$ cat src/rtl/la_jtag_pkg.sv
// rtl/la_jtag_pkg.sv - TAP state encodings, instruction codes and next-state function
package la_jtag_pkg;

    // IEEE 1149.1 reference state encoding, visible on the tap_state port.
    typedef enum logic [3:0] {
        EXIT2_DR   = 4'h0,
        EXIT1_DR   = 4'h1,
        SHIFT_DR   = 4'h2,
        PAUSE_DR   = 4'h3,
        SELECT_IR  = 4'h4,
        UPDATE_DR  = 4'h5,
        CAPTURE_DR = 4'h6,
        SELECT_DR  = 4'h7,
        EXIT2_IR   = 4'h8,
        EXIT1_IR   = 4'h9,
        SHIFT_IR   = 4'hA,
        PAUSE_IR   = 4'hB,
        RUN_IDLE   = 4'hC,
        UPDATE_IR  = 4'hD,
        CAPTURE_IR = 4'hE,
        TEST_RESET = 4'hF
    } tap_state_e;

    localparam int IR_IDCODE = 1;
    localparam int IR_USER0  = 2;

    function automatic tap_state_e tap_next(input tap_state_e s, input logic tms);
        case (s)
            TEST_RESET: return tms ? TEST_RESET : RUN_IDLE;
            RUN_IDLE:   return tms ? SELECT_DR  : RUN_IDLE;
            SELECT_DR:  return tms ? SELECT_IR  : CAPTURE_DR;
            CAPTURE_DR: return tms ? EXIT1_DR   : SHIFT_DR;
            SHIFT_DR:   return tms ? EXIT1_DR   : SHIFT_DR;
            EXIT1_DR:   return tms ? UPDATE_DR  : PAUSE_DR;
            PAUSE_DR:   return tms ? EXIT2_DR   : PAUSE_DR;
            EXIT2_DR:   return tms ? UPDATE_DR  : SHIFT_DR;
            UPDATE_DR:  return tms ? SELECT_DR  : RUN_IDLE;
            SELECT_IR:  return tms ? TEST_RESET : CAPTURE_IR;
            CAPTURE_IR: return tms ? EXIT1_IR   : SHIFT_IR;
            SHIFT_IR:   return tms ? EXIT1_IR   : SHIFT_IR;
            EXIT1_IR:   return tms ? UPDATE_IR  : PAUSE_IR;
            PAUSE_IR:   return tms ? EXIT2_IR   : PAUSE_IR;
            EXIT2_IR:   return tms ? UPDATE_IR  : SHIFT_IR;
            UPDATE_IR:  return tms ? SELECT_DR  : RUN_IDLE;
            default:    return TEST_RESET;
        endcase
    endfunction

endpackage

$ cat src/rtl/la_jtag_tapfsm.sv
// rtl/la_jtag_tapfsm.sv - JTAG pin synchroniser, TCK edge detect and 16-state TAP FSM
// Ports: clk/reset core clock and sync reset; tck/tms/tdi/trst_n raw pad inputs;
// tap_state/tap_state_next current and rise-successor state; tck_rise/tck_fall
// one-clk edge strobes; tdi_sync aligned TDI; tap_reset = reset or synced TRST low.
module la_jtag_tapfsm #(
    parameter int SYNC = 2
) (
    input  logic       clk,
    input  logic       reset,
    input  logic       tck_in,
    input  logic       tms_in,
    input  logic       tdi_in,
    input  logic       trst_n_in,
    output logic [3:0] tap_state,
    output logic [3:0] tap_state_next,
    output logic       tck_rise,
    output logic       tck_fall,
    output logic       tdi_sync,
    output logic       tap_reset
);
    import la_jtag_pkg::*;

    logic [SYNC-1:0] tck_sync_q, tck_sync_d;
    logic [SYNC-1:0] tms_sync_q, tms_sync_d;
    logic [SYNC-1:0] tdi_sync_q, tdi_sync_d;
    logic [SYNC-1:0] trst_sync_q, trst_sync_d;
    logic            tck_hist_q, tck_hist_d;
    tap_state_e      state_q, state_d, state_nx;

    // All four pins share one chain depth so TMS/TDI stay aligned with TCK.
    always_comb begin
        tck_sync_d  = {tck_sync_q[SYNC-2:0], tck_in};
        tms_sync_d  = {tms_sync_q[SYNC-2:0], tms_in};
        tdi_sync_d  = {tdi_sync_q[SYNC-2:0], tdi_in};
        trst_sync_d = {trst_sync_q[SYNC-2:0], trst_n_in};
        tck_hist_d  = tck_sync_q[SYNC-1];
    end

    assign tck_rise  = tck_sync_q[SYNC-1] & ~tck_hist_q;
    assign tck_fall  = ~tck_sync_q[SYNC-1] & tck_hist_q;
    assign tdi_sync  = tdi_sync_q[SYNC-1];
    // The synchroniser itself must keep running while TRST is low.
    assign tap_reset = reset | ~trst_sync_q[SYNC-1];

    assign state_nx = tap_next(state_q, tms_sync_q[SYNC-1]);

    always_comb begin
        state_d = state_q;
        if (tck_rise) begin
            state_d = state_nx;
        end
    end

    always_ff @(posedge clk) begin
        if (reset) begin
            tck_sync_q  <= '0;
            tms_sync_q  <= '0;
            tdi_sync_q  <= '0;
            trst_sync_q <= '0;
            tck_hist_q  <= 1'b0;
        end else begin
            tck_sync_q  <= tck_sync_d;
            tms_sync_q  <= tms_sync_d;
            tdi_sync_q  <= tdi_sync_d;
            trst_sync_q <= trst_sync_d;
            tck_hist_q  <= tck_hist_d;
        end
        if (tap_reset) begin
            state_q <= TEST_RESET;
        end else begin
            state_q <= state_d;
        end
    end

    assign tap_state      = state_q;
    assign tap_state_next = state_nx;

endmodule

$ cat src/rtl/la_jtag_tap.sv
// rtl/la_jtag_tap.sv - JTAG TAP with IR, BYPASS, IDCODE and user data registers
// Ports: clk/reset core clock and sync reset; jtag_* pad-side TCK/TMS/TRST/TDI in,
// TDO and its enable out; dr_capture_data NDR slices captured into USERi;
// dr_update_data/dr_update_valid update-side data and per-USER one-clk strobe;
// ir_value current instruction; tap_state current FSM state.
module la_jtag_tap #(
    parameter int          IRW    = 5,
    parameter int          NDR    = 2,
    parameter int          DRW    = 32,
    parameter logic [31:0] IDCODE = 32'h1000_0001,
    parameter int          SYNC   = 2
) (
    input  logic               clk,
    input  logic               reset,
    input  logic               jtag_tck_in,
    input  logic               jtag_tms_in,
    input  logic               jtag_trst_in,
    input  logic               jtag_tdi_in,
    output logic               jtag_tdo_out,
    output logic               jtag_tdo_oe,
    input  logic [NDR*DRW-1:0] dr_capture_data,
    output logic [DRW-1:0]     dr_update_data,
    output logic [NDR-1:0]     dr_update_valid,
    output logic [IRW-1:0]     ir_value,
    output logic [3:0]         tap_state
);
    import la_jtag_pkg::*;

    logic [3:0] fsm_state, fsm_state_next;
    logic       tck_rise, tck_fall, tdi_s, tap_reset;
    tap_state_e st, st_next;

    la_jtag_tapfsm #(.SYNC(SYNC)) u_tapfsm (
        .clk            (clk),
        .reset          (reset),
        .tck_in         (jtag_tck_in),
        .tms_in         (jtag_tms_in),
        .tdi_in         (jtag_tdi_in),
        .trst_n_in      (jtag_trst_in),
        .tap_state      (fsm_state),
        .tap_state_next (fsm_state_next),
        .tck_rise       (tck_rise),
        .tck_fall       (tck_fall),
        .tdi_sync       (tdi_s),
        .tap_reset      (tap_reset)
    );

    assign st      = tap_state_e'(fsm_state);
    assign st_next = tap_state_e'(fsm_state_next);

    logic [IRW-1:0] ir_sr_q, ir_sr_d;
    logic [IRW-1:0] ir_q, ir_d;
    logic [31:0]    idc_sr_q, idc_sr_d;
    logic           byp_sr_q, byp_sr_d;
    logic [DRW-1:0] usr_sr_q, usr_sr_d;
    logic [DRW-1:0] upd_data_q, upd_data_d;
    logic [NDR-1:0] upd_valid_q, upd_valid_d;
    logic           tdo_q, tdo_d;
    logic           oe_q, oe_d;

    logic           sel_idcode;
    logic           user_hit;
    logic [NDR-1:0] user_onehot;
    logic [DRW-1:0] user_cap;
    logic           dr_bit0;

    // Anything that is neither IDCODE nor a USER code falls through to BYPASS.
    always_comb begin
        sel_idcode  = (ir_q == IRW'(IR_IDCODE));
        user_hit    = 1'b0;
        user_onehot = '0;
        user_cap    = '0;
        for (int i = 0; i < NDR; i++) begin
            if (ir_q == IRW'(IR_USER0 + i)) begin
                user_hit       = 1'b1;
                user_onehot[i] = 1'b1;
                user_cap       = dr_capture_data[i*DRW +: DRW];
            end
        end
        dr_bit0 = sel_idcode ? idc_sr_q[0] : (user_hit ? usr_sr_q[0] : byp_sr_q);
    end

    always_comb begin
        ir_sr_d     = ir_sr_q;
        ir_d        = ir_q;
        idc_sr_d    = idc_sr_q;
        byp_sr_d    = byp_sr_q;
        usr_sr_d    = usr_sr_q;
        upd_data_d  = upd_data_q;
        upd_valid_d = '0;
        tdo_d       = tdo_q;
        oe_d        = oe_q;

        if (tck_rise) begin
            // Capture and shift act on the edge that leaves the state.
            case (st)
                CAPTURE_IR: ir_sr_d = IRW'(1);
                SHIFT_IR:   ir_sr_d = {tdi_s, ir_sr_q[IRW-1:1]};
                CAPTURE_DR: begin
                    if (sel_idcode) begin
                        idc_sr_d = IDCODE;
                    end else if (user_hit) begin
                        usr_sr_d = user_cap;
                    end else begin
                        byp_sr_d = 1'b0;
                    end
                end
                SHIFT_DR: begin
                    if (sel_idcode) begin
                        idc_sr_d = {tdi_s, idc_sr_q[31:1]};
                    end else if (user_hit) begin
                        // Concatenate-then-shift also covers DRW == 1.
                        usr_sr_d = DRW'({tdi_s, usr_sr_q} >> 1);
                    end else begin
                        byp_sr_d = tdi_s;
                    end
                end
                default: ;
            endcase

            // Update acts on the edge that enters the state.
            if (st_next == UPDATE_IR) begin
                ir_d = ir_sr_q;
            end
            if (st_next == UPDATE_DR && user_hit) begin
                upd_data_d  = usr_sr_q;
                upd_valid_d = user_onehot;
            end
        end

        if (tck_fall) begin
            tdo_d = (st == SHIFT_IR) ? ir_sr_q[0] : dr_bit0;
            oe_d  = (st == SHIFT_IR) || (st == SHIFT_DR);
        end

        if (st == TEST_RESET) begin
            ir_d = IRW'(IR_IDCODE);
        end
    end

    always_ff @(posedge clk) begin
        if (tap_reset) begin
            ir_sr_q     <= '0;
            ir_q        <= IRW'(IR_IDCODE);
            idc_sr_q    <= '0;
            byp_sr_q    <= 1'b0;
            usr_sr_q    <= '0;
            upd_data_q  <= '0;
            upd_valid_q <= '0;
            tdo_q       <= 1'b0;
            oe_q        <= 1'b0;
        end else begin
            ir_sr_q     <= ir_sr_d;
            ir_q        <= ir_d;
            idc_sr_q    <= idc_sr_d;
            byp_sr_q    <= byp_sr_d;
            usr_sr_q    <= usr_sr_d;
            upd_data_q  <= upd_data_d;
            upd_valid_q <= upd_valid_d;
            tdo_q       <= tdo_d;
            oe_q        <= oe_d;
        end
    end

    assign jtag_tdo_out    = tdo_q;
    assign jtag_tdo_oe     = oe_q;
    assign dr_update_data  = upd_data_q;
    assign dr_update_valid = upd_valid_q;
    assign ir_value        = ir_q;
    assign tap_state       = fsm_state;

endmodule

$ cat config.mk
export PLATFORM = ihp-sg13g2
export DESIGN_NAME = la_jtag_tap
export DESIGN_NICKNAME = d
export VERILOG_FILES = /design/src/rtl/la_jtag_pkg.sv /design/src/rtl/la_jtag_tapfsm.sv /design/src/rtl/la_jtag_tap.sv
export SDC_FILE = /design/constraint.sdc
export NUM_CORES = 1
export LEC_CHECK = 0
export ABC_AREA = 1
export BUFFER_PORTS_ARGS = -buffer_cell sg13g2_buf_2
export CAP_MARGIN = 20
export CELL_PAD_IN_SITES_DETAIL_PLACEMENT = 2
export CELL_PAD_IN_SITES_GLOBAL_PLACEMENT = 2
export CORE_MARGIN = 35
export CORE_UTILIZATION = 40
export DETAILED_ROUTE_END_ITERATION = 6
export PLACE_DENSITY_LB_ADDON = 0.1
export SKIP_CTS_REPAIR_TIMING = 1
export SLEW_MARGIN = 25
export SYNTH_ARGS = -nofsm -noshare
export SYNTH_HDL_FRONTEND = slang
export SYNTH_SLANG_ARGS = --single-unit
export TNS_END_PERCENT = 50
$ cat constraint.sdc
create_clock -name clk -period 2.69 [get_ports clk]
set_clock_uncertainty 0.1 [all_clocks]
set_input_delay 0.269 -clock clk [delete_from_list [all_inputs] [get_ports clk]]
set_output_delay 0.269 -clock clk [all_outputs]
set_load 0.05 [all_outputs]
$ cat ihp-sg13g2_excerpts/config.mk
# From ihp-sg13g2/config.mk (excerpt)
# A value set with ?= is a default, which the design's own settings replace.
export DONT_USE_CELLS += \
sg13g2_lgcp_1 \
sg13g2_sighold \
sg13g2_slgcp_1 \
sg13g2_dfrbp_2
export MIN_ROUTING_LAYER    ?= Metal2
export MAX_ROUTING_LAYER    ?= Metal5
$ cat ihp-sg13g2_excerpts/tech.lef
# From ihp-sg13g2/lef/sg13g2_tech.lef (excerpt)
LAYER Metal2
  TYPE ROUTING ;
  DIRECTION VERTICAL ;
  PITCH 0.48 ;
  WIDTH 0.20 ;
END Metal2
LAYER Metal3
  TYPE ROUTING ;
  DIRECTION HORIZONTAL ;
  PITCH 0.42 ;
  WIDTH 0.20 ;
END Metal3
LAYER Metal4
  TYPE ROUTING ;
  DIRECTION VERTICAL ;
  PITCH 0.48 ;
  WIDTH 0.20 ;
END Metal4
LAYER Metal5
  TYPE ROUTING ;
  DIRECTION HORIZONTAL ;
  PITCH 0.42 ;
  WIDTH 0.20 ;
END Metal5
# From ihp-sg13g2/lef/sg13g2_stdcell.lef (excerpt)
SITE CoreSite
  CLASS CORE ;
  SIZE 0.48 BY 3.78 ;
END CoreSite
$ cat ihp-sg13g2_excerpts/setRC.tcl
# From ihp-sg13g2/setRC.tcl (excerpt)
# kohm/um and pF/um, for estimates until the routed wires are extracted.
set_layer_rc -layer Metal2 -resistance 2.53519E-03 -capacitance 1.69121E-04
set_layer_rc -layer Metal3 -resistance 1.54329E-03 -capacitance 1.82832E-04
set_layer_rc -layer Metal4 -resistance 6.31424E-04 -capacitance 1.66454E-04
set_layer_rc -layer Metal5 -resistance 6.84051E-04 -capacitance 8.57431E-05
set_wire_rc -signal -resistance 2.07259E-03 -capacitance 1.73072E-04
set_wire_rc -clock -resistance 2.48603E-03 -capacitance 1.44812E-04
$ cat ihp-sg13g2_excerpts/cells.lib
/* Excerpt of the cell library that the flow read, with its values unchanged. Cells: for some kinds
   of gate, the type with the most instances after synthesis of the first run. Some cells of the
   worst setup path after synthesis of the first run are included. Delay tables are given for some
   arcs of that path. Other cells, attributes and tables are omitted. */
/* ihp-sg13g2/lib/sg13g2_stdcell_typ_1p20V_25C.lib */
library (sg13g2_stdcell_typ_1p20V_25C) {
  delay_model : table_lookup;
  capacitive_load_unit (1,pf);
  leakage_power_unit : "1pW";
  time_unit : "1ns";
  voltage_unit : "1V";
  input_threshold_pct_fall : 50;
  input_threshold_pct_rise : 50;
  nom_temperature : 25;
  nom_voltage : 1.2;
  output_threshold_pct_fall : 50;
  output_threshold_pct_rise : 50;
  slew_lower_threshold_pct_fall : 20;
  slew_lower_threshold_pct_rise : 20;
  slew_upper_threshold_pct_fall : 80;
  slew_upper_threshold_pct_rise : 80;
  operating_conditions (sg13g2_stdcell_typ_1p20V_25C) {
    process : 1;
    temperature : 25;
    voltage : 1.2;
  }
  lu_table_template (TIMING_DELAY_7x7ds1) {
    variable_1 : input_net_transition;
    variable_2 : total_output_net_capacitance;
  }
  cell (sg13g2_a21oi_1) {
    area : 9.072;
    cell_leakage_power : 114.477;
    pin (Y) {
      direction : "output";
      function : "!((A1*A2)+B1)";
      max_capacitance : 0.3;
    }
    pin (A1) {
      direction : "input";
      capacitance : 0.00301392;
      rise_capacitance : 0.00298592;
      fall_capacitance : 0.00304192;
    }
    pin (A2) {
      direction : "input";
      capacitance : 0.00304949;
      rise_capacitance : 0.00309582;
      fall_capacitance : 0.00300316;
    }
    pin (B1) {
      direction : "input";
      capacitance : 0.00287829;
      rise_capacitance : 0.0029488;
      fall_capacitance : 0.00280779;
    }
  }
  cell (sg13g2_buf_8) {
    area : 23.5872;
    pin (X) {
      direction : "output";
      function : "A";
      max_capacitance : 2.4;
      timing () {
        related_pin : "A";
        timing_sense : positive_unate;
        timing_type : combinational;
        cell_rise (TIMING_DELAY_7x7ds1) {
          index_1 ("0.0186, 0.0966, 0.174, 0.3294, 0.6408, 1.263, 2.5074");
          index_2 ("0.001, 0.1872, 0.312, 0.5184, 0.864, 1.44, 2.4");
          values ( \
            "0.0558704, 0.128711, 0.172578, 0.244419, 0.365035, 0.565099, 0.898737", \
            "0.0936785, 0.167695, 0.211413, 0.283443, 0.403843, 0.604508, 0.938082", \
            "0.118276, 0.194256, 0.23788, 0.309986, 0.430223, 0.630608, 0.964049", \
            "0.153844, 0.234287, 0.277558, 0.348997, 0.468887, 0.668695, 1.00243", \
            "0.202884, 0.292883, 0.335451, 0.406911, 0.526009, 0.725633, 1.05896", \
            "0.269509, 0.377137, 0.419155, 0.489546, 0.608051, 0.806617, 1.13888", \
            "0.359444, 0.487487, 0.536873, 0.606497, 0.725066, 0.923544, 1.25452" \
          );
        }
      }
    }
    pin (A) {
      direction : "input";
      capacitance : 0.00856578;
      rise_capacitance : 0.00870885;
      fall_capacitance : 0.00842272;
    }
  }
  cell (sg13g2_dfrbpq_1) {
    area : 48.9888;
    cell_leakage_power : 510.516;
    pin (Q) {
      direction : "output";
      function : "IQ";
      max_capacitance : 0.3;
    }
    pin (CLK) {
      direction : "input";
      capacitance : 0.00276968;
      rise_capacitance : 0.00296935;
      fall_capacitance : 0.00253673;
    }
    pin (D) {
      direction : "input";
      capacitance : 0.00141962;
      rise_capacitance : 0.00140953;
      fall_capacitance : 0.00142972;
    }
    pin (RESET_B) {
      direction : "input";
      capacitance : 0.00508666;
      rise_capacitance : 0.00509659;
      fall_capacitance : 0.00507838;
    }
    ff (IQ,IQN) {
      clear : "RESET_B'";
      clocked_on : "CLK";
      next_state : "D";
    }
  }
  cell (sg13g2_inv_1) {
    area : 5.4432;
    cell_leakage_power : 63.0032;
    pin (Y) {
      direction : "output";
      function : "!(A)";
      max_capacitance : 0.3;
    }
    pin (A) {
      direction : "input";
      capacitance : 0.00286745;
      rise_capacitance : 0.0029192;
      fall_capacitance : 0.00281571;
    }
  }
  cell (sg13g2_nand2_1) {
    area : 7.2576;
    cell_leakage_power : 81.2456;
    pin (Y) {
      direction : "output";
      function : "!(A*B)";
      max_capacitance : 0.3;
    }
    pin (A) {
      direction : "input";
      capacitance : 0.00288593;
      rise_capacitance : 0.00292764;
      fall_capacitance : 0.00284422;
    }
    pin (B) {
      direction : "input";
      capacitance : 0.00297812;
      rise_capacitance : 0.00309603;
      fall_capacitance : 0.0028602;
    }
  }
  cell (sg13g2_nand3_1) {
    area : 9.072;
    pin (Y) {
      direction : "output";
      function : "!(A*B*C)";
      max_capacitance : 0.3;
      timing () {
        related_pin : "A";
        timing_sense : negative_unate;
        timing_type : combinational;
        cell_rise (TIMING_DELAY_7x7ds1) {
          index_1 ("0.0186, 0.0966, 0.174, 0.3294, 0.6408, 1.263, 2.5074");
          index_2 ("0.001, 0.0234, 0.039, 0.0648, 0.108, 0.18, 0.3");
          values ( \
            "0.0256186, 0.0893872, 0.132626, 0.204086, 0.323584, 0.523091, 0.854981", \
            "0.0492942, 0.132368, 0.176997, 0.248766, 0.368561, 0.568178, 0.900278", \
            "0.0610425, 0.166523, 0.216295, 0.290763, 0.410918, 0.610094, 0.942383", \
            "0.0764684, 0.219743, 0.282208, 0.3685, 0.496372, 0.6983, 1.03041", \
            "0.093772, 0.296743, 0.380926, 0.493789, 0.64748, 0.868578, 1.20932", \
            "0.109851, 0.394886, 0.516224, 0.669968, 0.874703, 1.14801, 1.53438", \
            "0.116703, 0.512206, 0.685813, 0.909425, 1.19502, 1.56868, 2.06045" \
          );
        }
      }
    }
    pin (A) {
      direction : "input";
      capacitance : 0.00287977;
      rise_capacitance : 0.00291574;
      fall_capacitance : 0.0028438;
    }
    pin (B) {
      direction : "input";
      capacitance : 0.00300949;
      rise_capacitance : 0.00311491;
      fall_capacitance : 0.00290407;
    }
    pin (C) {
      direction : "input";
      capacitance : 0.00297917;
      rise_capacitance : 0.00310025;
      fall_capacitance : 0.00285809;
    }
  }
  cell (sg13g2_o21ai_1) {
    area : 9.072;
    cell_leakage_power : 126.64;
    pin (Y) {
      direction : "output";
      function : "!((A1+A2)*B1)";
      max_capacitance : 0.3;
    }
    pin (A1) {
      direction : "input";
      capacitance : 0.00337155;
      rise_capacitance : 0.00346418;
      fall_capacitance : 0.00327892;
    }
    pin (A2) {
      direction : "input";
      capacitance : 0.0033406;
      rise_capacitance : 0.00352754;
      fall_capacitance : 0.00315366;
    }
    pin (B1) {
      direction : "input";
      capacitance : 0.00320963;
      rise_capacitance : 0.00329962;
      fall_capacitance : 0.00311964;
    }
  }
}
## Word-level counts from Yosys, hierarchy flattened

Index checks and enable logic that the tools add are counted.

| storage, ports and cells | value |
|---|---|
| bits in registers | 124 |
| input bits | 70 |
| word-level logic and storage cells | 102 |

| cells by class | value |
|---|---|
| eq/ne operators | 28 |
| muxes and demuxes | 35 |
| bitwise gates (word level) | 8 |
| reduce and logical (&&, ||, !) cells | 16 |

Operator list:

| operator | number |
|---|---|
| two-way mux 32 bit | 8 |
| case mux 32 bit (2 select lines) | 2 |
| case mux 4 bit (12 select lines) | 1 |
| == test 4 bit, second input constant | 9 |
| == test 4 x 3 -> 1 bit, second input constant | 5 |
| inequality test 2 bit, second input constant | 8 |
| two-way mux 2 bit | 6 |
| two-way mux 3 bit | 4 |
| AND reduction 6 bit | 2 |
| two-way mux 1 bit | 11 |
| == test 5 x 2 -> 1 bit, second input constant | 2 |
| case mux 5 bit (2 select lines) | 1 |
| == test 4 x 2 -> 1 bit, second input constant | 2 |
| AND reduction 2 bit | 3 |
| OR reduction 2 bit | 3 |
| OR reduction 3 bit | 2 |
| == test 5 x 1 -> 1 bit, second input constant | 1 |
| NOT 1 bit | 5 |
| == test 4 x 1 -> 1 bit, second input constant | 1 |
| zero test 4 bit | 1 |
| two-way mux 4 bit | 1 |
| AND reduction 4 bit | 1 |
| nonzero test 2 bit | 2 |
| AND 1 bit | 2 |
| 4 further kinds | 4 |

## Depth between registers and ports, before layout

Gate-level depths: netlist of the first run.

| logic depth | value |
|---|---|
| depth after elaboration | 7 |
| depth in mapped cells | 13 |
| mapped depth without buffers | 11 |

## Hierarchy

Synthesis of the first run repeated with hierarchy kept, for this count alone.

| second synthesis, totals | value |
|---|---|
| cell total of the unflattened synthesis | 742 |
| area total of the unflattened synthesis | 11731.8 um^2 |

By module, submodules not included:

| module | instances | cells each | area an instance (um^2) | seq. area each (um^2) |
|---|---|---|---|---|
| la_jtag_tap | 1 | 665 | 10576.0 | 5437.8 |
| la_jtag_tapfsm | 1 | 77 | 1155.8 | 636.9 |

## Least setup slack after synthesis of the first run

OpenSTA, ideal clock, no wires.

| path | value |
|---|---|
| path kind | register -> register |
| from | reg u_tapfsm.state_q[1], in the netlist u_tapfsm.tap_state[1] |
| to | reg upd_data_q[13], in the netlist dr_update_data[13] |
| setup time | 121 ps |
| data arrival time | 1235 ps |
| data required time | 2469 ps |
| path slack | 1234 ps |
| cell stages (with the launch flop) | 14 |
| path buffers | 4 |
| period minus slack after synthesis | 1456 ps |
| path through | dfrbpq_1 buf_8 nand2_2 inv_1 nand2_1 nand3_1 nor2_1 nor3_1 buf_2 nand2_2 buf_8 buf_8 nand2b_2 nor2b_1 |

| on the way | value |
|---|---|
| word-level cells in the longest chain between the ends | 6 |

RTL lines:

| element | line | RTL |
|---|---|---|
| start, declared | la_jtag_tapfsm.sv:28 | `tap_state_e state_q, state_d, state_nx;` |
| start signal, assigned | la_jtag_tapfsm.sv:71 | `state_q <= state_d;` |
| == test 4 bit, or another cell as far along | -- |  |
| OR reduction 3 bit (no source line) / OR reduction 2 bit (equally long branches) | -- |  |
| case mux 4 bit (12 select lines) * | la_jtag_pkg.sv:28 | `case (s)` |
| == test 4 x 3 -> 1 bit * | la_jtag_tap.sv:125 | `if (st_next == UPDATE_DR && user_hit) begin` |
| logical AND 1 bit * | la_jtag_tap.sv:125 |  |
| AND reduction 2 bit (no source line) * | -- |  |
| end signal, assigned | la_jtag_tap.sv:158 | `upd_data_q <= upd_data_d;` |
| end, declared | la_jtag_tap.sv:56 | `logic [DRW-1:0] upd_data_q, upd_data_d;` |

Mark *: on every way between the ends. The rest lies on a longest branch, timed or not.
A chain may end at the register's enable or synchronous reset.

## Worst setup path in the final report of the first run

| path | value |
|---|---|
| from | reg u_tapfsm.state_q[3], in the netlist u_tapfsm.tap_state[3] |
| to | reg upd_data_q[14], in the netlist dr_update_data[14] |

The elaborated chain is that of the path after synthesis.

## Cells and area after synthesis of the first run, for the excerpt's cell types

Cells by type:

| cell type | number | total area (um^2) |
|---|---|---|
| dfrbpq_1 | 124 | 6074.6 |
| a21oi_1 | 106 | 961.6 |
| nand2_1 | 78 | 566.1 |
| nand3_1 | 67 | 607.8 |
| inv_1 | 50 | 272.2 |
| o21ai_1 | 49 | 444.5 |
| buf_8 | 9 | 212.3 |
| other types (17) | 249 | 2361.0 |
| total | 732 | 11500.1 |

## Worst setup path after synthesis of the first run, arc by arc

OpenSTA, ideal clock, no wires.

| launch | value |
|---|---|
| path kind | register -> register |
| launch clock arrival | 0.0000 ns |

Arc by arc:

| cell type | timing arc | edges | input slew (ns) | fanout | load (pF) | arc delay (ns) | output arrival (ns) |
|---|---|---|---|---|---|---|---|
| dfrbpq_1 | CLK to Q | rise to rise | 0.0000 | 2 | 0.0587 | 0.3107 | 0.3107 |
| buf_8 | A to X | rise to rise | 0.2446 | 6 | 0.0295 | 0.1464 | 0.4571 |
| nand2_2 | B to Y | rise to fall | 0.0384 | 3 | 0.0119 | 0.0642 | 0.5213 |
| inv_1 | A to Y | fall to rise | 0.0877 | 2 | 0.0058 | 0.0560 | 0.5773 |
| nand2_1 | A to Y | rise to fall | 0.0452 | 1 | 0.0028 | 0.0462 | 0.6234 |
| nand3_1 | A to Y | fall to rise | 0.0382 | 1 | 0.0030 | 0.0377 | 0.6611 |
| nor2_1 | B to Y | rise to fall | 0.0389 | 1 | 0.0028 | 0.0322 | 0.6933 |
| nor3_1 | C to Y | fall to rise | 0.0308 | 1 | 0.0027 | 0.0738 | 0.7672 |
| buf_2 | A to X | rise to rise | 0.0761 | 7 | 0.0232 | 0.1181 | 0.8853 |
| nand2_2 | B to Y | rise to fall | 0.0598 | 1 | 0.0084 | 0.0634 | 0.9487 |
| buf_8 | A to X | fall to fall | 0.0528 | 7 | 0.0369 | 0.0920 | 1.0407 |
| buf_8 | A to X | fall to fall | 0.0303 | 10 | 0.0552 | 0.0878 | 1.1285 |
| nand2b_2 | B to Y | fall to rise | 0.0363 | 1 | 0.0023 | 0.0265 | 1.1550 |
| nor2b_1 | B_N to Y | rise to rise | 0.0312 | 1 | 0.0014 | 0.0797 | 1.2347 |

| end of the path | value |
|---|---|
| data arrival time | 1.2347 ns |
| data required time | 2.4692 ns |
| path slack | 1.2345 ns |

==> results by group, run 1 <==
STA
  • Sum Neg Setup Slack: 0 ns
  • Fmax: 506 MHz
  • Hold Fails Final Rpt: 0
  • Max-fanout violation count: 1
  • RSZ-0062 raised after global routing: false
  • Worst-margin pin slew: 0.364 ns
  • Crit share post-route: 0.735
  • Slew HR: 0.855
  • Final setup fails: 0
  • Final worst path period need: 1.98 ns
  • Final count of pins violating max slew: 0

Die
  • Die area: 57400 um^2
  • Ports: 115
  • Chip width: 240 um
  • Die Y: 240 um
  • Core footprint: 28200 um^2
  • Tap cells: 0
  • Initial Utilization: 0.408
  • Site row count: 44

Power and ir drop
  • Pwr/cell area: 338 nW/um^2
  • Comb pwr share: 0.020
  • Leakage power: 883 nW
  • P_int: 4.30 mW
  • Seq pwr share: 0.492
  • VDD IR max: 11100 uV
  • Sw Share: 0.153
  • Sw Pwr: 0.775 mW
  • Clk network pwr share: 0.488

Synthesis
  • Post-synth top cells: dfrbpq_1 (124), a21oi_1 (106), nand2_1 (78)
  • Cell area after synthesis: 11500 um^2
  • Most frequent cell after synthesis: dfrbpq_1
  • Post-synth top area share: 0.528
  • Syn_area_per_cell: 15.7 um^2
  • Yosys synthesis warning count: 1
  • Synth area leaders: dfrbpq_1 (53%), a21oi_1 (8.4%), nand3_1 (5.3%)
  • Netlist cell types: 24
  • Post-synth top flop: dfrbpq_1
  • Syn Inst Count: 732
  • Register area share after synthesis: 0.528
  • Synth area leader: dfrbpq_1
  • Yosys reg bits: 124

Final layout
  • Fin util: 0.533
  • Fill cell total of the finished layout: 1814
  • Multi-input logic area: 4460 um^2
  • Area delta synth->final: 30.6%
  • Proportion of layout cells with a drive suffix above 1: 0.189
  • Net count, final: 1121
  • Sequential Area: 6070 um^2
  • # diodes: 0

Routing
  • Via count: 5739
  • Final wirelength: 31.2 mm
  • 1st-iter DRT viols: 191
  • Routed vias/inst: 5.45
  • Pre-antenna DRT Iters: 6
  • Antenna viol nets, final: 0
  • WL/cell: 29.6 um
  • # DRC: 0

CTS
  • Root Buffer: buf_8
  • Clk sinks: 124
  • H-tree depth: 5
  • Clock Latency Late Sink: 0.37 ns
  • Clock tree buffer depth: 3
  • Clock-pin slew on the worst setup and hold paths: 0.02 ns
  • CTS tree: built
  • TritonCTS Buffers: 49

Setup path
  • Setup crit end kind: register
  • Bufs and invs on worst path: 4
  • CP peak stage delay: 0.24 ns
  • Worst-path cell chain: buf_1 -> nor2_2 -> nor2_1 -> nand2_1 -> nand2_1 -> nor3_1 -> buf_1 -> nand2_2 -> buf_1 -> buf_1 -> nand2b_2 -> nor2b_1
  • Arr. time, crit path: 2.12 ns
  • CP Launch Type: register
  • Reg2Reg Setup Slack: 0.71 ns
  • Crit path required time: 2.83 ns
  • CP delay by family, top: buffers and inverters
  • Most used cell, CP: buf_1
  • CP Class: reg -> reg
  • Crit-path slowest cell: buf_1
  • Crit-path max FO: 8

Status
  • Status: complete, but fails checks
  • Failing checks: max-fanout violations

Global routing
  • Initial antenna violation count: 0
  • Overflow after GRT: 0
  • Number of global-route vias before repair: 6482
  • Total track usage: 0.0717
  • Largest net degree at the start of global routing: 17
  • First-pass GRT wire length: 47.7 mm

Min path
  • HP Class: in -> reg

Placement
  • Detail Placement HPWL: 23.9 mm
  • Routability Congestion: 0.524
  • Input/output buffers: 114

Job
  • Max-Cap Viols: 0
==> area by class of cell <==
type | count | area share
Inverter | 58 | 0.0225
Timing Repair Buffer | 201 | 0.115
Tie cell | 124 | 0.0599
Clock inverter | 4 | 0.00145
Sequential cell | 124 | 0.404
Multi-Input combinational cell | 493 | 0.297
Clock buffer | 49 | 0.100
==> flip-flops by register name, indices dropped and copies added (netlist names) <==
signal                count
u_tapfsm.tms_sync_q       2
byp_sr_q                  1
u_tapfsm.trst_sync_q      2
idc_sr_q                 32
u_tapfsm.tck_sync_q       2
ir_sr_q                   5
u_tapfsm.tck_hist_q       1
dr_update_data           32
jtag_tdo_oe               1
u_tapfsm.tdi_sync_q       2
u_tapfsm.tap_state        4
ir_value                  5
dr_update_valid           2
jtag_tdo_out              1
usr_sr_q                 32
==> cells in the final DEF, fill, tap and decap left out, types with 11 or more instances in the layout <==
| cell type | n |
|---|---|
| a21oi_1 | 106 |
| a22oi_1 | 36 |
| buf_1 | 80 |
| buf_16 | 16 |
| buf_2 | 114 |
| buf_8 | 33 |
| dfrbpq_1 | 124 |
| inv_1 | 54 |
| nand2_1 | 78 |
| nand2b_1 | 55 |
| nand3_1 | 67 |
| nor2_1 | 21 |
| nor2_2 | 11 |
| nor2b_1 | 43 |
| o21ai_1 | 49 |
| tiehi | 124 |
==> metal layers <==
layer	global-route usage	up-vias	wire length (um)
Metal5	0	-	0
Metal4	0.000445	0	330
Metal3	0.0994	44	12000
Metal2	0.197	2633	18800
Metal1	-	3062	-
==> worst register-to-register path: stages, from the launching register on <==
cell      delay, ns
dfrbpq_1       0.19
buf_1          0.16
nor2_2         0.10
nor2_1         0.05
nand2_1        0.06
nand2_1        0.09
nor3_1         0.11
buf_1          0.17
nand2_2        0.18
buf_1          0.24
buf_1          0.24
nand2b_2       0.06
nor2b_1        0.10
==> cells by family (layout without fill, tap and decap cells) <==
group | Yosys count | count (layout) | share of synthesized area
buf+inv | 114 | 312 | 0.0838
compound gates | 193 | 193 | 0.159
simple gates | 300 | 300 | 0.229
flops | 124 | 124 | 0.528
other cells | 1 | 124 | 0.000631
==> power by group through the flow <==
stage	clock network (mW)	logic [mW]	registers [mW]
final	2.48	0.101	2.50
after global routing	2.60	0.112	2.50
after CTS	2.50	0.0889	2.50
after detailed placement	0	0.0877	2.52
after global placement	0	0.0847	2.52
after floorplan	0	0.0424	2.52
==> through the flow <==
step,setup slack (ns),power (mW),std cells,hold WS [ns],cell area (um^2)
floorplan,1.23,2.56,855,0.146,12400
global placement,0.840,2.60,993,0.147,13400
detailed placement,0.678,2.60,993,0.153,13400
CTS,0.655,5.08,1046,-0.0670,14900
global route,0.510,5.21,1053,0.0781,15000
finish,0.713,5.08,1053,0.0916,15000
==> path summary, 6_finish.rpt <==
check	start	cells past startpoint	to
min	dr_capture_data[48]	4	usr_sr_q[16]
max	u_tapfsm.tap_state[3]	12	dr_update_data[14]
min reg2reg	u_tapfsm.trst_sync_q[0]	1	u_tapfsm.trst_sync_q[1]
max reg2reg	u_tapfsm.tap_state[3]	12	dr_update_data[14]
Power figures use the tool's default switching activity.
==> run 2: changes to the inputs <==
Settings changed: CORE_UTILIZATION 40 to 37.
Clock period 2.69 ns to 1.88 ns, I/O delays scaled along.
==> results by group, run 2 (synthesis results as in run 1) <==
Setup path
  • Worst-path cell chain: inv_1 -> nand2_2 -> a21oi_1 -> nor2_2 -> nand2_1 -> a21oi_2 -> nand2_2 -> buf_2 -> buf_1 -> nand2b_1 -> nor2b_1 (was buf_1 -> nor2_2 -> nor2_1 -> nand2_1 -> nand2_1 -> nor3_1 -> buf_1 -> nand2_2 -> buf_1 -> buf_1 -> nand2b_2 -> nor2b_1)
  • CP Launch Type: register (unchanged)
  • Most used cell, CP: nand2_2 (was buf_1)
  • Crit-path max FO: 8 (unchanged)
  • CP peak stage delay: 0.24 ns (about the same)
  • Crit-path slowest cell: dfrbpq_1 (was buf_1)
  • CP Class: reg -> reg (unchanged)
  • Setup crit end kind: register (unchanged)
  • Arr. time, crit path: 1.82 ns (was 2.12 ns)
  • Worst reg2reg path depth: 11 (was 12)
  • Crit path required time: 2.01 ns (was 2.83 ns)

STA
  • Fmax: 594 MHz (was 506 MHz)
  • Hold Slack: 0.00480 ns (was 0.0916 ns)
  • Final count of pins violating max slew: 0 (unchanged)
  • RSZ-0062 raised after global routing: false (unchanged)
  • Slew HR: 0.825 (was 0.855)
  • Worst-margin pin slew: 0.439 ns (was 0.364 ns)
  • Sum Neg Setup Slack: 0 ns (unchanged)
  • Final worst path period need: 1.68 ns (was 1.98 ns)
  • Crit share post-route: 0.895 (was 0.735)
  • Post-route worst setup slack: 0.197 ns (was 0.713 ns)
  • Final setup fails: 0 (unchanged)
  • Hold Fails Final Rpt: 0 (unchanged)
  • Max-fanout violation count: 1 (unchanged)

Final layout
  • Multi-input logic area: 4460 um^2 (about the same)
  • Fill cell total of the finished layout: 1949 (was 1814)
  • Proportion of layout cells with a drive suffix above 1: 0.197 (was 0.189)
  • Commonest non-fill, non-tap cell in the layout: tiehi
  • Sequential Area: 6080 um^2 (was 6070 um^2)
  • Net count, final: 1126 (was 1121)
  • Area delta synth->final: 31.4% (was 30.6%)
  • Leading cell types in the layout, fill and taps excluded: tiehi (124), dfrbpq_1 (123), buf_2 (118) (was dfrbpq_1 (124), tiehi (124), buf_2 (114))
  • # diodes: 0 (unchanged)

CTS
  • Clock tree buffer depth: 3 (unchanged)
  • Clock-pin slew on the worst setup and hold paths: 0.03 ns (was 0.02 ns)
  • H-tree depth: 5 (unchanged)
  • Clock Latency Late Sink: 0.37 ns (about the same)
  • Clk sinks: 124 (unchanged)
  • TritonCTS Buffers: 49 (unchanged)
  • CTS tree: built (unchanged)
  • Root Buffer: buf_8 (unchanged)

Global routing
  • Total track usage: 0.0671 (was 0.0717)
  • Largest net degree at the start of global routing: 17 (unchanged)
  • First-pass GRT wire length: 47.3 mm (was 47.7 mm)
  • Overflow after GRT: 0 (unchanged)
  • Number of global-route vias before repair: 6499 (was 6482)
  • Initial antenna violation count: 0 (unchanged)

Placement
  • Detail Placement HPWL: 24.3 mm (was 23.9 mm)
  • Routability Congestion: 0.558 (was 0.524)
  • Worst slack, placed: 0.102 ns (was 0.678 ns)
  • Input/output buffers: 114 (unchanged)

Job
  • Max-Cap Viols: 0 (unchanged)

Power and ir drop
  • VDD IR max: 12500 uV (was 11100 uV)
  • Pwr/cell area: 479 nW/um^2 (was 338 nW/um^2)
  • Leakage power: 991 nW (was 883 nW)

Die
  • Chip width: 246 um (was 240 um)
  • Die area: 60700 um^2 (was 57400 um^2)
  • Core footprint: 30000 um^2 (was 28200 um^2)
  • Ports: 115 (unchanged)
  • Die Y: 246 um (was 240 um)
  • Site row count: 45 (was 44)
  • Tap cells: 0 (unchanged)
  • Initial Utilization: 0.384 (was 0.408)

Routing
  • Final wirelength: 30.6 mm (was 31.2 mm)
  • Pre-antenna DRT Iters: 4 (was 6)
  • Via count: 5775 (was 5739)
  • Routed vias/inst: 5.46 (was 5.45)
  • 1st-iter DRT viols: 215 (was 191)
  • WL/cell: 28.9 um (was 29.6 um)
  • # DRC: 0 (unchanged)
  • Antenna viol nets, final: 0 (unchanged)

Status
  • Failing checks: max-fanout violations (unchanged)
  • Status: complete, but fails checks (unchanged)

Min path
  • HP Class: in -> reg (unchanged)
  • WHS Path Cells: 4 (unchanged)
## run 2: metal layers
metal | routed length (um) | global-route usage | share of wire
Metal2 | 18000 | 0.177 | 0.59
Metal3 | 12300 | 0.0978 | 0.40
Metal4 | 330 | 0.00161 | 0.011
Metal5 | 0 | 0 | 0
## run 2: path summary, 6_finish.rpt
kind                                              start                      end  slack, ns
worst max-delay path              u_tapfsm.tap_state[0]       dr_update_data[25]       0.20
worst min-delay path                dr_capture_data[48]             usr_sr_q[16]      0.005
worst max register to register    u_tapfsm.tap_state[0]       dr_update_data[25]       0.20
worst min register to register  u_tapfsm.trst_sync_q[0]  u_tapfsm.trst_sync_q[1]       0.16
## run 2: worst max-delay path, delay by kind of cell, from the launching register on
family,cells,cell delay (ns)
simple gates,6,0.51
buf+inv,3,0.43
compound gates,2,0.27
flops,1,0.24
## run 2: area by class of cell
class / count / area share
tie cells: 124 / 0.0596
clock buffers: 49 / 0.0995
flip-flops and latches: 124 / 0.402
repair buffers: 206 / 0.120
inverters: 58 / 0.0223
clock inverters: 4 / 0.00144
multi-input cells: 493 / 0.295
## run 2: power by group
group	switching, mW	internal, mW	total (mW)
registers	0.00283	3.57	3.57
clock network	1.00	2.52	3.53
logic	0.0823	0.0600	0.142
total	1.09	6.15	7.24
## run 2: per-stage QoR
step / instance area (um^2) / power, mW / cells / util
finish: 15100 / 7.24 / 1058 / 0.504
global route: 15100 / 7.44 / 1058 / 0.504
CTS: 15000 / 7.27 / 1051 / 0.500
detailed placement: 13500 / 3.73 / 998 / 0.449
global placement: 13500 / 3.72 / 998 / 0.449
floorplan: 12400 / 3.66 / 855 / -
==> run 3: changes to the inputs <==
--- a/config.mk
+++ b/config.mk
@@ -7,11 +7,11 @@
 export LEC_CHECK = 0
 export ABC_AREA = 1
-export BUFFER_PORTS_ARGS = -buffer_cell sg13g2_buf_2
 export CAP_MARGIN = 20
 export CELL_PAD_IN_SITES_DETAIL_PLACEMENT = 2
 export CELL_PAD_IN_SITES_GLOBAL_PLACEMENT = 2
 export CORE_MARGIN = 35
-export CORE_UTILIZATION = 37
+export CORE_UTILIZATION = 41
 export DETAILED_ROUTE_END_ITERATION = 6
+export DONT_BUFFER_PORTS = 1
 export PLACE_DENSITY_LB_ADDON = 0.1
 export SKIP_CTS_REPAIR_TIMING = 1
==> constraint.sdc (replaced) <==
create_clock -name clk -period 1.88 [get_ports clk]
set_clock_uncertainty 0.1 [all_clocks]
set_input_delay 0 -clock clk [delete_from_list [all_inputs] [get_ports clk]]
set_output_delay 0 -clock clk [all_outputs]
set_load 0.05 [all_outputs]
==> results by group, run 3 (synthesis results as in run 1) <==
STA
  • Crit share post-route: 0.963 (was 0.895)
  • Final setup fails: 0 (unchanged)
  • Hold Fails Final Rpt: 0 (unchanged)
  • Final worst path period need: 1.81 ns (was 1.68 ns)
  • Slew HR: 0.860 (was 0.825)
  • Max-fanout violation count: 2 (was 1)
  • Worst-margin pin slew: 0.351 ns (was 0.439 ns)
  • Final count of pins violating max slew: 0 (unchanged)
  • Fmax: 552 MHz (was 594 MHz)

Routing
  • 1st-iter DRT viols: 273 (was 215)
  • Via count: 5986 (was 5775)
  • Routed vias/inst: 5.86 (was 5.46)
  • # DRC: 0 (unchanged)
  • WL/cell: 32.1 um (was 28.9 um)
  • Pre-antenna DRT Iters: 4 (unchanged)
  • Antenna viol nets, final: 0 (unchanged)
  • Final wirelength: 32.8 mm (was 30.6 mm)

CTS
  • Root Buffer: buf_8 (unchanged)
  • H-tree depth: 5 (unchanged)
  • Clock tree buffer depth: 3 (unchanged)
  • CTS tree: built (unchanged)
  • Clock-pin slew on the worst setup and hold paths: 0.03 ns (about the same)
  • TritonCTS Buffers: 49 (unchanged)
  • Clk sinks: 124 (unchanged)
  • Clock Latency Late Sink: 0.37 ns (about the same)

Die
  • Die area: 56400 um^2 (was 60700 um^2)
  • Site row count: 43 (was 45)
  • Ports: 115 (unchanged)
  • Core footprint: 27200 um^2 (was 30000 um^2)
  • Initial Utilization: 0.424 (was 0.384)
  • Chip width: 237 um (was 246 um)
  • Tap cells: 0 (unchanged)
  • Die Y: 237 um (was 246 um)

Global routing
  • Overflow after GRT: 0 (unchanged)
  • First-pass GRT wire length: 43.6 mm (was 47.3 mm)
  • Largest net degree at the start of global routing: 17 (unchanged)
  • Initial antenna violation count: 0 (unchanged)
  • Total track usage: 0.0681 (was 0.0671)
  • Number of global-route vias before repair: 6004 (was 6499)

Setup path
  • Worst-path cell chain: inv_1 -> nand2_2 -> nor3_1 -> inv_1 -> nor2_1 -> buf_1 -> buf_1 -> o21ai_1 -> a21oi_1 (was inv_1 -> nand2_2 -> a21oi_1 -> nor2_2 -> nand2_1 -> a21oi_2 -> nand2_2 -> buf_2 -> buf_1 -> nand2b_1 -> nor2b_1)
  • Worst reg2reg path depth: 9 (was 11)
  • CP peak stage delay: 0.24 ns (about the same)
  • Crit path required time: 1.99 ns (was 2.01 ns)
  • CP Class: reg -> reg (unchanged)
  • Critical path depth in cells: 9 (was 11)
  • CP Launch Type: register (unchanged)
  • Crit-path max FO: 8 (unchanged)
  • Setup crit end kind: register (unchanged)
  • Arr. time, crit path: 1.92 ns (was 1.82 ns)
  • Bufs and invs on worst path: 4 (was 3)
  • Crit-path slowest cell: buf_1 (was dfrbpq_1)
  • CP delay by family, top: buffers and inverters (was simple AND/OR/NAND/NOR gates)

Final layout
  • # diodes: 0 (unchanged)
  • Multi-input logic area: 4460 um^2 (about the same)
  • Fill cell total of the finished layout: 1650 (was 1949)
  • Net count, final: 1089 (was 1126)
  • Area delta synth->final: 32.5% (was 31.4%)
  • Leading cell types in the layout, fill and taps excluded: dfrbpq_1 (124), tiehi (124), a21oi_1 (106) (was tiehi (124), dfrbpq_1 (123), buf_2 (118))
  • Fin util: 0.561 (was 0.504)
  • Proportion of layout cells with a drive suffix above 1: 0.0950 (was 0.197)
  • Final Cell Area: 15200 um^2 (was 15100 um^2)
  • Sequential Area: 6070 um^2 (was 6080 um^2)

Power and ir drop
  • Leakage power: 829 nW (was 991 nW)
  • Pwr/cell area: 480 nW/um^2 (was 479 nW/um^2)
  • VDD IR max: 19900 uV (was 12500 uV)

Min path
  • WHS Path Cells: 2 (was 4)
  • HP Class: in -> reg (unchanged)

Job
  • Max-Cap Viols: 0 (unchanged)

Placement
  • Detail Placement HPWL: 22.5 mm (was 24.3 mm)
  • DP Area: 12500 um^2 (was 13500 um^2)
  • Routability Congestion: 0.530 (was 0.558)
  • Input/output buffers: 0 (was 114)

Status
  • Failing checks: max-fanout violations (unchanged)
  • Status: complete, but fails checks (unchanged)
==> run 3: cell types whose count changed in the layout (fill, tap and decap cells not counted), sizes merged <==
cell | before | now
dlygate4sd3 | 7 | 73
buf | 248 | 145
==> run 3: metal layers <==
layer / up-vias / wire length [um] / part of all wire / track usage
Metal3: 113 / 12500 / 0.38 / 0.0993
Metal4: 2 / 853 / 0.026 / 0.00109
Metal5: - / 5 / 0.00015 / 0
Metal2: 2864 / 19400 / 0.59 / 0.181
Metal1: 3007 / - / - / -
==> run 3: layout make-up <==
class	instances	area share
tie cells	124	0.0591
flip-flops and latches	124	0.399
clock inverters	4	0.00143
repair buffers	169	0.128
clock buffers	49	0.0987
inverters	58	0.0221
multi-input cells	493	0.292
==> run 3: power by group <==
group / total [mW] / internal, mW / switching, mW
combinational: 0.183 / 0.0953 / 0.0875
clock: 3.56 / 2.52 / 1.04
sequential: 3.57 / 3.57 / 0.00297
==> run 3: worst reg2reg max path: stages, from the launching register on <==
cell	delay, ns
dfrbpq_1	0.22
inv_1	0.08
nand2_2	0.12
nor3_1	0.12
inv_1	0.09
nor2_1	0.12
buf_1	0.23
buf_1	0.24
o21ai_1	0.13
a21oi_1	0.19
==> run 3: final timing paths <==
path | start | end | slack (ns)
worst max register to register | u_tapfsm.tap_state[0] | usr_sr_q[25] | 0.07
worst min register to register | u_tapfsm.tck_sync_q[0] | u_tapfsm.tck_sync_q[1] | 0.16
worst min-delay path | reset | u_tapfsm.tdi_sync_q[1] | 0.11
worst max-delay path | u_tapfsm.tap_state[0] | usr_sr_q[25] | 0.07
==> run 3: stage by stage <==
step	hold WS, ns	std cells	power [mW]	setup slack [ns]	setup TNS [ns]
after floorplan	-0.00987	855	3.66	0.424	0
after global placement	-0.0410	895	3.68	0.218	0
after detailed placement	-0.0398	895	3.68	0.116	0
after CTS	-0.443	948	7.22	0.0888	0
after global routing	0.108	1021	7.50	-0.0816	-0.0816
final	0.106	1021	7.32	0.0691	0
